File: src/rtl/qeciphy_pkg.sv
// rtl/qeciphy_pkg.sv - shared QECIPHY types, constants and FAW detection.
package qeciphy_pkg;

  localparam logic [63:0] FAW_PATTERN   = 64'hF6F6_2828_A5C3_3C5A;
  localparam int          RX_FRAME_LEN  = 64;
  localparam int          RX_CRC_PERIOD = 7;

  typedef enum logic [1:0] {
    RX_ALIGN_DISABLED = 2'd0,
    RX_ALIGN_SEARCH   = 2'd1,
    RX_ALIGN_CHECK    = 2'd2,
    RX_ALIGN_LOCKED   = 2'd3
  } rx_align_state_t;

  function automatic logic is_faw(input logic [63:0] data);
    return data == FAW_PATTERN;
  endfunction

endpackage

File: src/rtl/qeciphy_rx_frame_pos_counter.sv
// rtl/qeciphy_rx_frame_pos_counter.sv - beat position in frame plus CRC group phase.
module qeciphy_rx_frame_pos_counter #(
  parameter int FRAME_LEN  = 64,
  parameter int CRC_PERIOD = 7
) (
  input  logic clk_i,
  input  logic rst_i,
  input  logic clear_i,
  input  logic load_i,
  input  logic advance_i,
  output logic pos_zero_o,
  output logic crc_last_o
);

  localparam int POS_W = $clog2(FRAME_LEN);
  localparam int GRP_W = (CRC_PERIOD > 1) ? $clog2(CRC_PERIOD) : 1;
  localparam logic [POS_W-1:0] POS_LAST = POS_W'(FRAME_LEN - 1);
  localparam logic [GRP_W-1:0] GRP_LAST = GRP_W'(CRC_PERIOD - 1);
  localparam logic [GRP_W-1:0] GRP_ONE  = (CRC_PERIOD > 1) ? GRP_W'(1) : '0;

  logic [POS_W-1:0] pos_q, pos_d;
  logic [GRP_W-1:0] grp_q, grp_d;

  // Load marks the beat after a search hit, so it lands on pos 1.
  // Group phase is forced to 0 at frame wrap because the FAW beat is not in any group.
  always_comb begin
    pos_d = pos_q;
    grp_d = grp_q;
    if (clear_i) begin
      pos_d = '0;
      grp_d = '0;
    end else if (load_i) begin
      pos_d = POS_W'(1);
      grp_d = GRP_ONE;
    end else if (advance_i) begin
      if (pos_q == POS_LAST) begin
        pos_d = '0;
        grp_d = '0;
      end else begin
        pos_d = pos_q + 1'b1;
        grp_d = (grp_q == GRP_LAST) ? '0 : grp_q + 1'b1;
      end
    end
  end

  always_ff @(posedge clk_i) begin
    if (rst_i) begin
      pos_q <= '0;
      grp_q <= '0;
    end else begin
      pos_q <= pos_d;
      grp_q <= grp_d;
    end
  end

  assign pos_zero_o = (pos_q == '0);
  assign crc_last_o = (grp_q == '0) && (pos_q != '0);

endmodule

File: src/rtl/qeciphy_rx_frame_aligner.sv
// rtl/qeciphy_rx_frame_aligner.sv - RX FAW search/confirm/flywheel aligner with loss-of-lock recovery.
module qeciphy_rx_frame_aligner
  import qeciphy_pkg::*;
#(
  parameter int FRAME_LEN    = RX_FRAME_LEN,
  parameter int CRC_PERIOD   = RX_CRC_PERIOD,
  parameter int LOCK_COUNT   = 7,
  parameter int UNLOCK_COUNT = 4,
  parameter int ERR_CNT_W    = 16
) (
  input  logic                 clk_i,
  input  logic                 rst_i,
  input  logic                 enable_i,
  input  logic [63:0]          tdata_i,
  input  logic                 tvalid_i,
  input  logic                 err_clr_i,
  output logic [63:0]          tdata_o,
  output logic                 tvalid_o,
  output logic                 locked_o,
  output logic                 faw_boundary_o,
  output logic                 crc_boundary_o,
  output logic                 lock_lost_o,
  output logic [ERR_CNT_W-1:0] faw_err_cnt_o,
  output logic [1:0]           align_state_o
);

  localparam int CHK_W  = $clog2(LOCK_COUNT + 1);
  localparam int MISS_W = $clog2(UNLOCK_COUNT + 1);

  if (FRAME_LEN < 2 || CRC_PERIOD < 1 || LOCK_COUNT < 1 || UNLOCK_COUNT < 1 ||
      ((FRAME_LEN - 1) % CRC_PERIOD) != 0) begin : g_bad_geometry
    $error("qeciphy_rx_frame_aligner: illegal frame geometry");
  end

  rx_align_state_t      state_q, state_d;
  logic [CHK_W-1:0]     check_cnt_q, check_cnt_d;
  logic [MISS_W-1:0]    miss_cnt_q, miss_cnt_d;
  logic                 armed_q, armed_d;
  logic [ERR_CNT_W-1:0] err_cnt_q, err_cnt_d;
  logic [63:0]          tdata_q, tdata_d;
  logic                 tvalid_q, tvalid_d, locked_q, locked_d;
  logic                 faw_b_q, faw_b_d, crc_b_q, crc_b_d, lost_q, lost_d;

  logic pc_clear, pc_load, pc_advance, pos_zero, crc_last, faw_hit, err_inc, in_lock;

  qeciphy_rx_frame_pos_counter #(
    .FRAME_LEN (FRAME_LEN),
    .CRC_PERIOD(CRC_PERIOD)
  ) u_pos (
    .clk_i     (clk_i),
    .rst_i     (rst_i),
    .clear_i   (pc_clear),
    .load_i    (pc_load),
    .advance_i (pc_advance),
    .pos_zero_o(pos_zero),
    .crc_last_o(crc_last)
  );

  always_comb begin
    state_d     = state_q;
    check_cnt_d = check_cnt_q;
    miss_cnt_d  = miss_cnt_q;
    armed_d     = armed_q;
    pc_clear    = 1'b0;
    pc_load     = 1'b0;
    pc_advance  = 1'b0;
    err_inc     = 1'b0;
    lost_d      = 1'b0;
    faw_hit     = is_faw(tdata_i);
    in_lock     = enable_i && (state_q == RX_ALIGN_LOCKED);

    if (!enable_i) begin
      state_d     = RX_ALIGN_DISABLED;
      check_cnt_d = '0;
      miss_cnt_d  = '0;
      armed_d     = 1'b0;
      pc_clear    = 1'b1;
    end else begin
      case (state_q)
        RX_ALIGN_DISABLED: state_d = RX_ALIGN_SEARCH;
        RX_ALIGN_SEARCH: begin
          if (tvalid_i && faw_hit) begin
            pc_load     = 1'b1;
            check_cnt_d = '0;
            state_d     = RX_ALIGN_CHECK;
          end else begin
            pc_advance = tvalid_i;
          end
        end
        RX_ALIGN_CHECK: begin
          pc_advance = tvalid_i;
          if (tvalid_i && pos_zero) begin
            if (!faw_hit) begin
              state_d = RX_ALIGN_SEARCH;
            end else if (check_cnt_q == CHK_W'(LOCK_COUNT - 1)) begin
              state_d    = RX_ALIGN_LOCKED;
              armed_d    = 1'b0;
              miss_cnt_d = '0;
            end else begin
              check_cnt_d = check_cnt_q + 1'b1;
            end
          end
        end
        RX_ALIGN_LOCKED: begin
          pc_advance = tvalid_i;
          if (tvalid_i && pos_zero) begin
            armed_d = 1'b1;
            if (faw_hit) begin
              miss_cnt_d = '0;
            end else begin
              err_inc = 1'b1;
              if (miss_cnt_q == MISS_W'(UNLOCK_COUNT - 1)) begin
                state_d    = RX_ALIGN_SEARCH;
                miss_cnt_d = '0;
                lost_d     = 1'b1;
              end else begin
                miss_cnt_d = miss_cnt_q + 1'b1;
              end
            end
          end
        end
        default: state_d = RX_ALIGN_DISABLED;
      endcase
    end

    // Clear beats a coincident increment; the counter sticks at all-ones.
    err_cnt_d = err_cnt_q;
    if (err_clr_i) begin
      err_cnt_d = '0;
    end else if (err_inc && (err_cnt_q != '1)) begin
      err_cnt_d = err_cnt_q + 1'b1;
    end

    tdata_d  = tdata_i;
    tvalid_d = tvalid_i && enable_i;
    locked_d = in_lock;
    faw_b_d  = in_lock && tvalid_i && pos_zero;
    crc_b_d  = in_lock && tvalid_i && armed_q && crc_last;
  end

  always_ff @(posedge clk_i) begin
    if (rst_i) begin
      state_q     <= RX_ALIGN_DISABLED;
      check_cnt_q <= '0;
      miss_cnt_q  <= '0;
      armed_q     <= 1'b0;
      err_cnt_q   <= '0;
      tdata_q     <= '0;
      tvalid_q    <= 1'b0;
      locked_q    <= 1'b0;
      faw_b_q     <= 1'b0;
      crc_b_q     <= 1'b0;
      lost_q      <= 1'b0;
    end else begin
      state_q     <= state_d;
      check_cnt_q <= check_cnt_d;
      miss_cnt_q  <= miss_cnt_d;
      armed_q     <= armed_d;
      err_cnt_q   <= err_cnt_d;
      tdata_q     <= tdata_d;
      tvalid_q    <= tvalid_d;
      locked_q    <= locked_d;
      faw_b_q     <= faw_b_d;
      crc_b_q     <= crc_b_d;
      lost_q      <= lost_d;
    end
  end

  assign tdata_o        = tdata_q;
  assign tvalid_o       = tvalid_q;
  assign locked_o       = locked_q;
  assign faw_boundary_o = faw_b_q;
  assign crc_boundary_o = crc_b_q;
  assign lock_lost_o    = lost_q;
  assign faw_err_cnt_o  = err_cnt_q;
  assign align_state_o  = state_q;

endmodule
File: config.mk
export PLATFORM = asap7
export DESIGN_NAME = qeciphy_rx_frame_aligner
export DESIGN_NICKNAME = d
export VERILOG_FILES = /design/src/rtl/qeciphy_pkg.sv /design/src/rtl/qeciphy_rx_frame_pos_counter.sv /design/src/rtl/qeciphy_rx_frame_aligner.sv
export SDC_FILE = /design/constraint.sdc
export NUM_CORES = 1
export LEC_CHECK = 0
export ABC_AREA = 1
export BUFFER_PORTS_ARGS = -buffer_cell BUFx4_ASAP7_75t_R
export CAP_MARGIN = 40
export CORE_MARGIN = 1
export CORE_UTILIZATION = 50
export CORNER = BC
export CTS_CLUSTER_DIAMETER = 50
export CTS_CLUSTER_SIZE = 12
export DETAILED_ROUTE_END_ITERATION = 6
export GPL_TIMING_DRIVEN = 1
export PLACE_DENSITY = 0.77
export SLEW_MARGIN = 20
export SYNTH_ARGS = -nofsm -noshare
export SYNTH_HDL_FRONTEND = slang
export SYNTH_SLANG_ARGS = --single-unit
File: constraint.sdc
# times in ps, capacitances in fF
create_clock -name clk_i -period 260 [get_ports clk_i]
set_clock_uncertainty 20 [all_clocks]
set_input_delay 39 -clock clk_i [delete_from_list [all_inputs] [get_ports clk_i]]
set_output_delay 39 -clock clk_i [all_outputs]
set_load 10 [all_outputs]
==> results of run 1 <==
==> worst max path at each step <==
stage / start / to / slack (ps) / cells after the start
finish: u_pos.pos_q[1] / faw_err_cnt_o[4] / 17 / 10
global route: u_pos.pos_q[1] / faw_err_cnt_o[4] / 8 / 10
CTS: u_pos.pos_q[1] / faw_err_cnt_o[4] / 17 / 10
detailed placement: tdata_i[18] / faw_err_cnt_o[4] / 7 / 13
global placement: tdata_i[18] / faw_err_cnt_o[4] / 8 / 13
floorplan: faw_err_cnt_o[8] / faw_err_cnt_o[4] / 14 / 11
==> worst register-to-register path: stages, from the launching register on <==
cell and delay (ps):
DFFHQNx1 50, NAND2x2 17, NOR2x1 13, AND3x2 20
NAND2x2 16, NOR2x1 15, NAND2x2 16, NOR2x2 22
NAND2x2 23, NOR2x1 15, NOR2x2 9
==> logic make-up (layout without fill, tap and decap cells) <==
family / after synthesis / after routing
AO/OA/AOI/OAI: 65 / 65
XOR/XNOR: 7 / 7
buffers and inverters: 166 / 464
flip-flops: 103 / 103
AND/OR/NAND/NOR: 324 / 324
==> per-stage QoR <==
step	area [um^2]	worst slack, ps	cells
floorplan	77.0	13.9	665
global placement	95.3	8.42	907
detailed placement	95.3	6.61	907
CTS	107	17.2	1052
global route	107	8.10	1053
finish	107	16.5	1053
==> power breakdown <==
| group | internal, mW | switching, mW |
|---|---|---|
| logic | 0.135 | 0.171 |
| registers | 0.606 | 0.00729 |
| clock network | 0.230 | 0.216 |
==> sequential cells by signal, summed over array words and instances (netlist names) <==
register and flops:
tdata_o 64, faw_err_cnt_o 16, u_pos.pos_q 6, check_cnt_q 3, miss_cnt_q 3, u_pos.grp_q 3
align_state_o 2, armed_q 1, crc_boundary_o 1, faw_boundary_o 1, lock_lost_o 1, locked_o 1
tvalid_o 1
==> layout make-up <==
class / count / area (um^2) / share of cell area
Clock inverter: 3 / 0.306 / 0.00286
Timing Repair Buffer: 295 / 26.2 / 0.244
Tap cell: 90 / 2.62 / 0.0245
Sequential cell: 103 / 30.0 / 0.280
Multi-Input combinational cell: 396 / 39.0 / 0.364
Clock buffer: 13 / 2.14 / 0.0200
Inverter: 153 / 6.95 / 0.0649
==> Yosys cell counts (2+ instances only) <==
master / instances / area share
NAND2x2: 10 / 0.019
BUFx2: 10 / 0.0095
AND4x1: 7 / 0.0093
OAI21x1: 20 / 0.030
AND3x2: 2 / 0.0026
AOI211x1: 2 / 0.0045
XNOR2x2: 2 / 0.0042
XOR2x2: 5 / 0.010
OR2x2: 2 / 0.0023
NOR2x1: 105 / 0.12
OR4x1: 2 / 0.0026
INVx1: 145 / 0.082
AOI21x1: 29 / 0.044
OA21x2: 7 / 0.0093
AND2x2: 62 / 0.070
INVx4: 2 / 0.0023
NAND3x1: 10 / 0.021
AND3x1: 13 / 0.015
AO21x1: 5 / 0.0057
NOR2x2: 7 / 0.013
INVx2: 5 / 0.0038
NAND2x1: 101 / 0.11
DFFHQNx1: 103 / 0.39
==> routing by layer <==
layer / up-vias / wire length [um] / GRT usage
M1: 2535 / - / -
M2: 3116 / 584 / 0.195
M3: 332 / 863 / 0.222
M4: 99 / 185 / 0.0589
M5: 0 / 67 / 0.0290
M6: 0 / 0 / 0
M7: - / 0 / 0
==> summary.txt, run 1 <==
Status -> finished clean
CP peak stage delay -> 50 ps
Synth warn -> 1
Worst hold path depth -> 3
Mean number of vias per cell -> 5.78
Drt first pass iters -> 3
Die footprint -> 208 um^2
IO buf count -> 155
Setup total negative slack -> 0 ps
Top FF cell, synth -> DFFHQNx1
Largest net degree at the start of global routing -> 48
Row count -> 45
Routed wire length -> 1700 um
Compound-Gate Fraction of Synth Area -> 0.0967
Root Buffer -> BUFx4
Slowest-stage cell, CP -> DFFHQNx1
Crit path cell chain -> NAND2x2, NOR2x1, AND3x2, NAND2x2, NOR2x1, NAND2x2, NOR2x2, NAND2x2, NOR2x1, NOR2x2
Cells after synthesis -> 665
Vias in the first global route -> 6219
Utilization after layout -> 0.714
Seq/Total Area, Yosys -> 0.390
Max-cap viol count -> 0
Total GRT Usage -> 0.104
Hold endpoint -> locked_o
Via count -> 6082
Initial Util -> 0.513
Largest delay contributor family on the critical path -> simple AND/OR/NAND/NOR gates
Synth cell types -> 32
Maximum VDD drop -> 0.00486 V
DRC -> 0
Die H -> 14.4 um
Worst path arrival time -> 265 ps
Async SR Flop Fraction -> 0
Synthesized flop and latch total -> 103
Most used cell, CP -> NAND2x2
Worst r2r path cells -> 10
Nature of the critical path endpoint -> flop
Slew @ Worst Pin -> 113 ps
Hold Fails Final Rpt -> 0
GR Overflow Total -> 0
Nets -> 1027
Ant diodes -> 0
WP data required -> 281 ps
Final Critical Period -> 243 ps
Xor/xnor share of the synthesized area -> 0.0146
RSZ-0062 raised after global routing -> false
Dpl hpwl -> 1280 um
FF-to-FF Start -> u_pos.pos_q[1]
Fmax -> 4110 MHz
P_leak -> 67.5 nW
Max-slew violations -> 0
Avg Inst Size Synth -> 0.116 um^2
Mapped cell area -> 77.0 um^2
Post-CTS setup buffer count -> 0
Post-route ant nets -> 0
Mapped Nets -> 734
Commonest non-fill, non-tap cell in the layout -> BUFx4
CP Launch Type -> flop
Final setup fails -> 0
Total core area -> 150 um^2
Buffers plus inverters on the worst setup path -> 0
Simple-gate area share of the yosys netlist -> 0.395
Post-cts resize count -> 0
Hold_buf cts -> 129
Clock transition at the registers of the reported paths -> 23 ps
Min-delay src -> rst_i
Adder-cell share of the synthesized area -> 0
Clock sink count -> 103
Layout Area Growth over Synthesis -> 39.2%
DR iter-0 viols -> 49
H-tree Lvls -> 3
CTS tree -> built
Placer Congestion -> 0.549
Largest family of logic cells by synthesized area -> simple AND/OR/NAND/NOR gates
Power Density -> 12700 nW/um^2
Global-route wire length before repair -> 2800 um
Slew HR -> 0.645
# IOs -> 156
Total power -> 1.37 mW
Worst min-delay path class -> input pin to flop
Chip Width -> 14.4 um
FF-to-FF End -> faw_err_cnt_o[4]
Hold slack -> 6.70 ps
Most frequent cells in the layout -> BUFx4 (164), INVx1 (145), BUFx2 (130)
Crit path kind -> flop to flop
Avg WL per Cell -> 1.62 um
Share of layout cells above drive strength 1 -> 0.435
Fillers -> 727
Crit share post-route -> 0.936
Crit-path max FO -> 6
R2R Setup Slk -> 17 ps
Later-pin clock latency in the skew report -> 51 ps
Clock Tree Buf Depth -> 2
Total CTS buffers -> 9
No activity file was read; power rests on OpenSTA's default activity.
==> run 2: changes to the inputs <==
SETUP_SLACK_MARGIN = 40.0   (was default)
==> run 2 against run 1 <==
  * Combinational power is essentially flat
  * Final cell count grew 0.95%
  * Clock power shrank 31%
  * Critical path depth is the same
  * Via count shrank 1.6%
  * Core utilization grew 0.46 points
  * First-iteration DRC count grew 35%
  * Design area grew 0.64%
  * Global-route usage shrank 0.14 points
  * Sequential cell count is the same
  * Routed wire length shrank 1.4%
  * Non-clock buffer count grew 13
  * Largest power group unchanged
==> summary.txt, run 2 (synthesis results as in run 1) <==
Status -> finished clean
GR Overflow Total -> 0 (unchanged)
Die H -> 14.4 um (unchanged)
Fin cells -> 1063 (+0.95%)
Fillers -> 755 (+3.9%)
Largest delay contributor family on the critical path -> simple AND/OR/NAND/NOR gates
RSZ-0062 raised after global routing -> true
Max FFs per register -> 64 (unchanged)
Dpl hpwl -> 1260 um (-1.6%)
Hold slack -> 3.08 ps (-3.62 ps)
Utilization after layout -> 0.718 (+0.00456)
Nets -> 1040 (+1.3%)
Max-cap viol count -> 0 (unchanged)
P_leak -> 69.2 nW (+2.5%)
Hold Fails Final Rpt -> 0 (unchanged)
DRC -> 0 (unchanged)
Ant diodes -> 0 (unchanged)
Final Critical Period -> 225 ps (-18.7 ps)
Slew HR -> 0.607 (-0.0384)
Maximum VDD drop -> 0.00338 V (-30%)
Global-route wire length before repair -> 2760 um (-1.4%)
Share of layout cells above drive strength 1 -> 0.451 (+0.0161)
Crit-path max FO -> 6 (unchanged)
Total power -> 1.23 mW (-10%)
Vias in the first global route -> 6161 (-0.93%)
Max-slew violations -> 0 (unchanged)
Crit path cell chain -> NAND2x2, NOR2x1, AND3x4, NAND2x2, NOR2x1, NAND2x2, NOR2x2, NAND2x2, NAND2x1, AOI21x1
Most used cell, CP -> NAND2x2
Setup total negative slack -> 0 ps (unchanged)
H-tree Lvls -> 3 (unchanged)
Placed insts -> 906 (-0.11%)
Clock sink count -> 103 (unchanged)
Chip Width -> 14.4 um (unchanged)
Power Density -> 11400 nW/um^2 (-11%)
IO buf count -> 155 (unchanged)
Mean number of vias per cell -> 5.63 (-2.5%)
Total CTS buffers -> 9 (unchanged)
M3 WL -> 839 um (-2.8%)
Largest net degree at the start of global routing -> 36 (-25%)
CTS tree -> built
CP peak stage delay -> 49 ps (about the same)
Layout Area Growth over Synthesis -> 40.1%
Drt first pass iters -> 4 (+1)
Worst min-delay path class -> input pin to flop
Placer Congestion -> 0.554 (+0.89%)
Most frequent cells in the layout -> BUFx4 (163), INVx1 (139), BUFx2 (130)
Later-pin clock latency in the skew report -> 48 ps (-2 ps)
WP data required -> 278 ps (-3 ps)
Avg WL per Cell -> 1.58 um (-2.3%)
Nature of the critical path endpoint -> flop
Clock Tree Buf Depth -> 2 (unchanged)
DR iter-0 viols -> 66 (+35%)
Commonest non-fill, non-tap cell in the layout -> BUFx4
CP Launch Type -> flop
Total GRT Usage -> 0.103 (-0.00144)
Crit share post-route -> 0.865 (-0.0719)
Buffers plus inverters on the worst setup path -> 0 (unchanged)
Routed wire length -> 1680 um (-1.4%)
Die footprint -> 208 um^2 (unchanged)
Crit path kind -> flop to flop
Total core area -> 150 um^2 (unchanged)
Clock transition at the registers of the reported paths -> 21 ps (-2 ps)
M4 Wirelength -> 163 um (-12%)
M2 Wirelength -> 592 um (+1.4%)
Initial Util -> 0.513 (unchanged)
Row count -> 45 (unchanged)
Root Buffer -> BUFx4
Fmax -> 4450 MHz (+8.3%)
# IOs -> 156 (unchanged)
Worst path arrival time -> 243 ps (-22 ps)
Slowest-stage cell, CP -> DFFHQNx2
Final setup fails -> 0 (unchanged)
Via count -> 5985 (-1.6%)
Post-route ant nets -> 0 (unchanged)
Slew @ Worst Pin -> 126 ps (+12.3 ps)
==> run 2: metrics by stage <==
| step | setup slack [ps] | area, um^2 |
|---|---|---|
| final | 35.2 | 108 |
| after global routing | 27.3 | 108 |
| after CTS | 34.9 | 107 |
| after detailed placement | 7.75 | 95.5 |
| after global placement | 10.4 | 95.5 |
| after floorplan | 28.9 | 77.3 |
==> run 2: layer usage <==
metal | up-vias | share of wire | global-route usage
M7 | - | 0 | 0
M6 | 0 | 0 | 0
M5 | 0 | 0.049 | 0.0403
M4 | 97 | 0.097 | 0.0464
M3 | 320 | 0.50 | 0.216
M2 | 3011 | 0.35 | 0.197
M1 | 2557 | - | -
==> run 2: repair_timing <==
item	in CTS	in global routing
resized for setup	2	4
pin swaps	7	7
setup endpoints to repair	14	26
hold buffers	127	1
setup buffers	11	5
hold endpoints to repair	65	1
==> run 2: area by class of cell <==
cell class	count	area, um^2	area share
Timing Repair Buffer	308	27.4	0.254
Inverter	153	7.10	0.0658
Clock inverter	1	0.0729	0.000675
Tap cell	90	2.62	0.0243
Multi-Input combinational cell	396	39.3	0.364
Clock buffer	12	1.30	0.0120
Sequential cell	103	30.1	0.279
==> run 2: worst paths after layout <==
path	from	endpoint	slack, ps	cells after the start
setup / recovery	u_pos.pos_q[0]	faw_err_cnt_o[3]	35	10
hold / removal	tdata_i[51]	tdata_o[51]	3	4
setup reg to reg	u_pos.pos_q[0]	faw_err_cnt_o[3]	35	10
hold reg to reg	miss_cnt_q[2]	miss_cnt_q[2]	16	1
==> run 2: report_power, final <==
| part | leakage [nW] | internal, mW | switching, mW |
|---|---|---|---|
| logic | 51.4 | 0.136 | 0.171 |
| registers | 16.8 | 0.607 | 0.00775 |
| clock network | 1.05 | 0.121 | 0.185 |
==> run 2: worst min-delay path, cell delays in order <==
cell and delay, ps:
BUFx2 11, BUFx4 19, INVx1 8, NOR2x1 7
==> run 3: changes to the inputs <==
PLACE_DENSITY = 0.78   (was 0.77)
SYNTH_HIERARCHICAL = 1   (was default)
SYNTH_MINIMUM_KEEP_SIZE = 0   (was default)
==> run 3 against run 2 <==
  * Sequential cell count is the same
  * Global-route usage increased by 0.28 points
  * Critical path depth fell by 1
  * Final cell count down 9.7%
  * Register-to-register slack hardly changed
  * Power rose by 5.9%
==> summary.txt, run 3 <==
Final setup fails -> 0 (unchanged)
Maximum VDD drop -> 0.00587 V (+73%)
Crit path cell chain -> AND2x2, AND4x2, AND2x4, AND3x1, NAND2x1, NOR2x2, BUFx6f, AO21x1, AND2x2
Async SR Flop Fraction -> 0 (unchanged)
Total core area -> 135 um^2 (-9.9%)
Final Critical Period -> 224 ps (-0.379 ps)
Nets -> 938 (-9.8%)
Die footprint -> 189 um^2 (-9.2%)
H-tree Lvls -> 3 (unchanged)
Largest delay contributor family on the critical path -> simple AND/OR/NAND/NOR gates
P_leak -> 68.6 nW (-0.86%)
Share of the synthesized area in the top cell type -> 0.436 (+0.0466)
Dpl hpwl -> 1060 um (-16%)
Global-route wire length before repair -> 2570 um (-7.2%)
Synth warn -> 33 (+32)
Clock transition at the registers of the reported paths -> 22 ps (about the same)
Later-pin clock latency in the skew report -> 50 ps (+2 ps)
Post-route ant nets -> 0 (unchanged)
Cells after synthesis -> 552 (-17%)
R2R Setup Slk -> 36 ps (about the same)
Clock Tree Buf Depth -> 2 (unchanged)
Top-count cell post-synth -> INVx1
Min-delay src -> tvalid_i
Placer Congestion -> 0.566 (+2.1%)
Finished Cell Area -> 103 um^2 (-4.5%)
Row count -> 43 (-4.4%)
Utilization after layout -> 0.761 (+0.0429)
DR iter-0 viols -> 73 (+11%)
Placed insts -> 796 (-12%)
Crit share post-route -> 0.863 (-0.00146)
Total GRT Usage -> 0.105 (+0.00276)
Crit path kind -> flop to flop
Fin cells -> 960 (-9.7%)
M3 Resource Use GR -> 0.232 (+0.0168)
CP Launch Type -> flop
Fmax -> 4460 MHz (+0.17%)
Avg WL per Cell -> 1.65 um (+4.9%)
Initial Util -> 0.508 (-0.00458)
Layout Area Growth over Synthesis -> 49.8%
GR Overflow Total -> 0 (unchanged)
Max-slew violations -> 0 (unchanged)
Slowest-stage cell, CP -> DFFHQNx2
Mean number of vias per cell -> 5.59 (-0.78%)
Mapped cell area -> 68.8 um^2 (-11%)
Synth cell types -> 26 (-19%)
Most frequent cells in the layout -> BUFx4 (164), BUFx2 (134), INVx1 (105)
Ant diodes -> 0 (unchanged)
Nature of the critical path endpoint -> flop
Power Density -> 12600 nW/um^2 (+11%)
IO buf count -> 155 (unchanged)
Hold Fails Final Rpt -> 0 (unchanged)
M4 GRT Util -> 0.0716 (+0.0252)
Root Buffer -> BUFx4
Chip Width -> 13.7 um (-4.7%)
Post-synth top cells -> INVx1 (106), DFFHQNx1 (103), AND2x2 (78)
DRC -> 0 (unchanged)
CP peak stage delay -> 44 ps (-4 ps)
Worst min-delay path class -> input pin to flop
Share of layout cells above drive strength 1 -> 0.562 (+0.111)
Vias in the first global route -> 5688 (-7.7%)
Synthesized flop and latch total -> 103 (unchanged)
Seq/Total Area, Yosys -> 0.436 (+0.0466)
Buffers plus inverters on the worst setup path -> 1 (+1)
FF-to-FF Start -> u_pos/pos_q[0]
Slew @ Worst Pin -> 105 ps (-21.2 ps)
Largest net degree at the start of global routing -> 66 (+83%)
# IOs -> 156 (unchanged)
Most used cell, CP -> AND2x2
Status -> finished clean
Placed inst area -> 89.6 um^2 (-6.2%)
Top FF cell, synth -> DFFHQNx1
Die H -> 13.7 um (-4.7%)
Mapped Nets -> 621 (-15%)
Most used routing layer -> M3
Clock sink count -> 103 (unchanged)
Total CTS buffers -> 9 (unchanged)
Synth top area cells -> DFFHQNx1 (44%), AND2x2 (9.9%), NAND2x1 (8.4%), NOR2x1 (7.0%), INVx1 (6.7%)
M2 usage -> 0.172 (-0.0254)
Via count -> 5363 (-10%)
Crit-path max FO -> 8 (+2)
Max FFs per register -> 64 (unchanged)
Top cell type by total area after synthesis -> DFFHQNx1
Slew HR -> 0.673 (+0.0661)
Drt first pass iters -> 4 (unchanged)
Max-cap viol count -> 0 (unchanged)
CTS tree -> built
Worst path arrival time -> 247 ps (+4 ps)
RSZ-0062 raised after global routing -> true
CP startpoint -> u_pos/pos_q[0]
Total power -> 1.30 mW (+5.9%)
Avg Inst Size Synth -> 0.125 um^2 (+7.6%)
Routed wire length -> 1590 um (-5.3%)
Commonest non-fill, non-tap cell in the layout -> BUFx4
WP data required -> 283 ps (+4 ps)
-- run 3: cell types whose count changed in the layout (fill, tap and decap cells not counted), moves of 6 or more --
cell	change
NOR2x2	+12
OAI21x1	-6
NAND2x2	+9
NOR2x1	-62
AND4x1	-6
AND2x2	+14
NAND2x1	-51
INVx1	-34
-- run 3: final cells by class --
| cell class | instances | area, um^2 |
|---|---|---|
| Clock buffer | 14 | 1.85 |
| Clock inverter | 2 | 0.219 |
| Fill cell | 574 | 32.3 |
| Inverter | 116 | 5.37 |
| Multi-Input combinational cell | 320 | 34.5 |
| Sequential cell | 103 | 30.1 |
| Tap cell | 86 | 2.51 |
| Timing Repair Buffer | 319 | 28.5 |
-- run 3: path summary, 6_finish.rpt --
kind                       end  depth (start not counted)
max reg2reg   faw_err_cnt_o[1]                          9
min             crc_boundary_o                          3
max           faw_err_cnt_o[1]                          9
min reg2reg  faw_err_cnt_o[15]                          1
-- run 3: cells by family (layout without fill, tap and decap cells) --
| group | after synthesis | count (layout) | synth area share |
|---|---|---|---|
| AOI/OAI and AO/OA | 64 | 64 | 0.107 |
| xor gates and xnor gates | 12 | 12 | 0.0282 |
| buffers and inverters | 129 | 451 | 0.0928 |
| DFF | 103 | 103 | 0.436 |
| and+or+nand+nor | 244 | 244 | 0.336 |
-- run 3: per-stage QoR --
stage               hold WS, ps  setup slack (ps)  TNS, ps
floorplan                  15.3              20.6        0
global placement           16.0             -2.66    -2.66
detailed placement         17.1             -6.74    -10.2
CTS                       0.352              35.9        0
global route              0.662              31.5        0
finish                     2.09              35.6        0
-- run 3: power breakdown --
| part | leakage (nW) | internal [mW] | total [mW] | switching (mW) |
|---|---|---|---|---|
| clock network | 1.72 | 0.186 | 0.397 | 0.211 |
| logic | 50.1 | 0.134 | 0.288 | 0.154 |
| registers | 16.8 | 0.606 | 0.614 | 0.00736 |
| total | 68.6 | 0.927 | 1.30 | 0.373 |
-- run 3: timing repair --
| action | in CTS | in global routing |
|---|---|---|
| setup buffers | 8 | 8 |
| hold endpoints to repair | 68 | 0 |
| pin swaps | 6 | 17 |
| resized for setup | 5 | 5 |
| hold buffers | 132 | 0 |
| endpoints found under the setup margin | 27 | 20 |
-- run 3: tightest hold or removal path, cell delays in order --
cell and delay (ps):
BUFx4 19, AND3x1 15, AND4x1 11
-- run 3: per-layer routing --
metal | up-vias | wire (um)
M1 | 2266 | -
M2 | 2691 | 478
M3 | 293 | 817
M4 | 113 | 207
M5 | 0 | 85
M6 | 0 | 0
M7 | - | 0
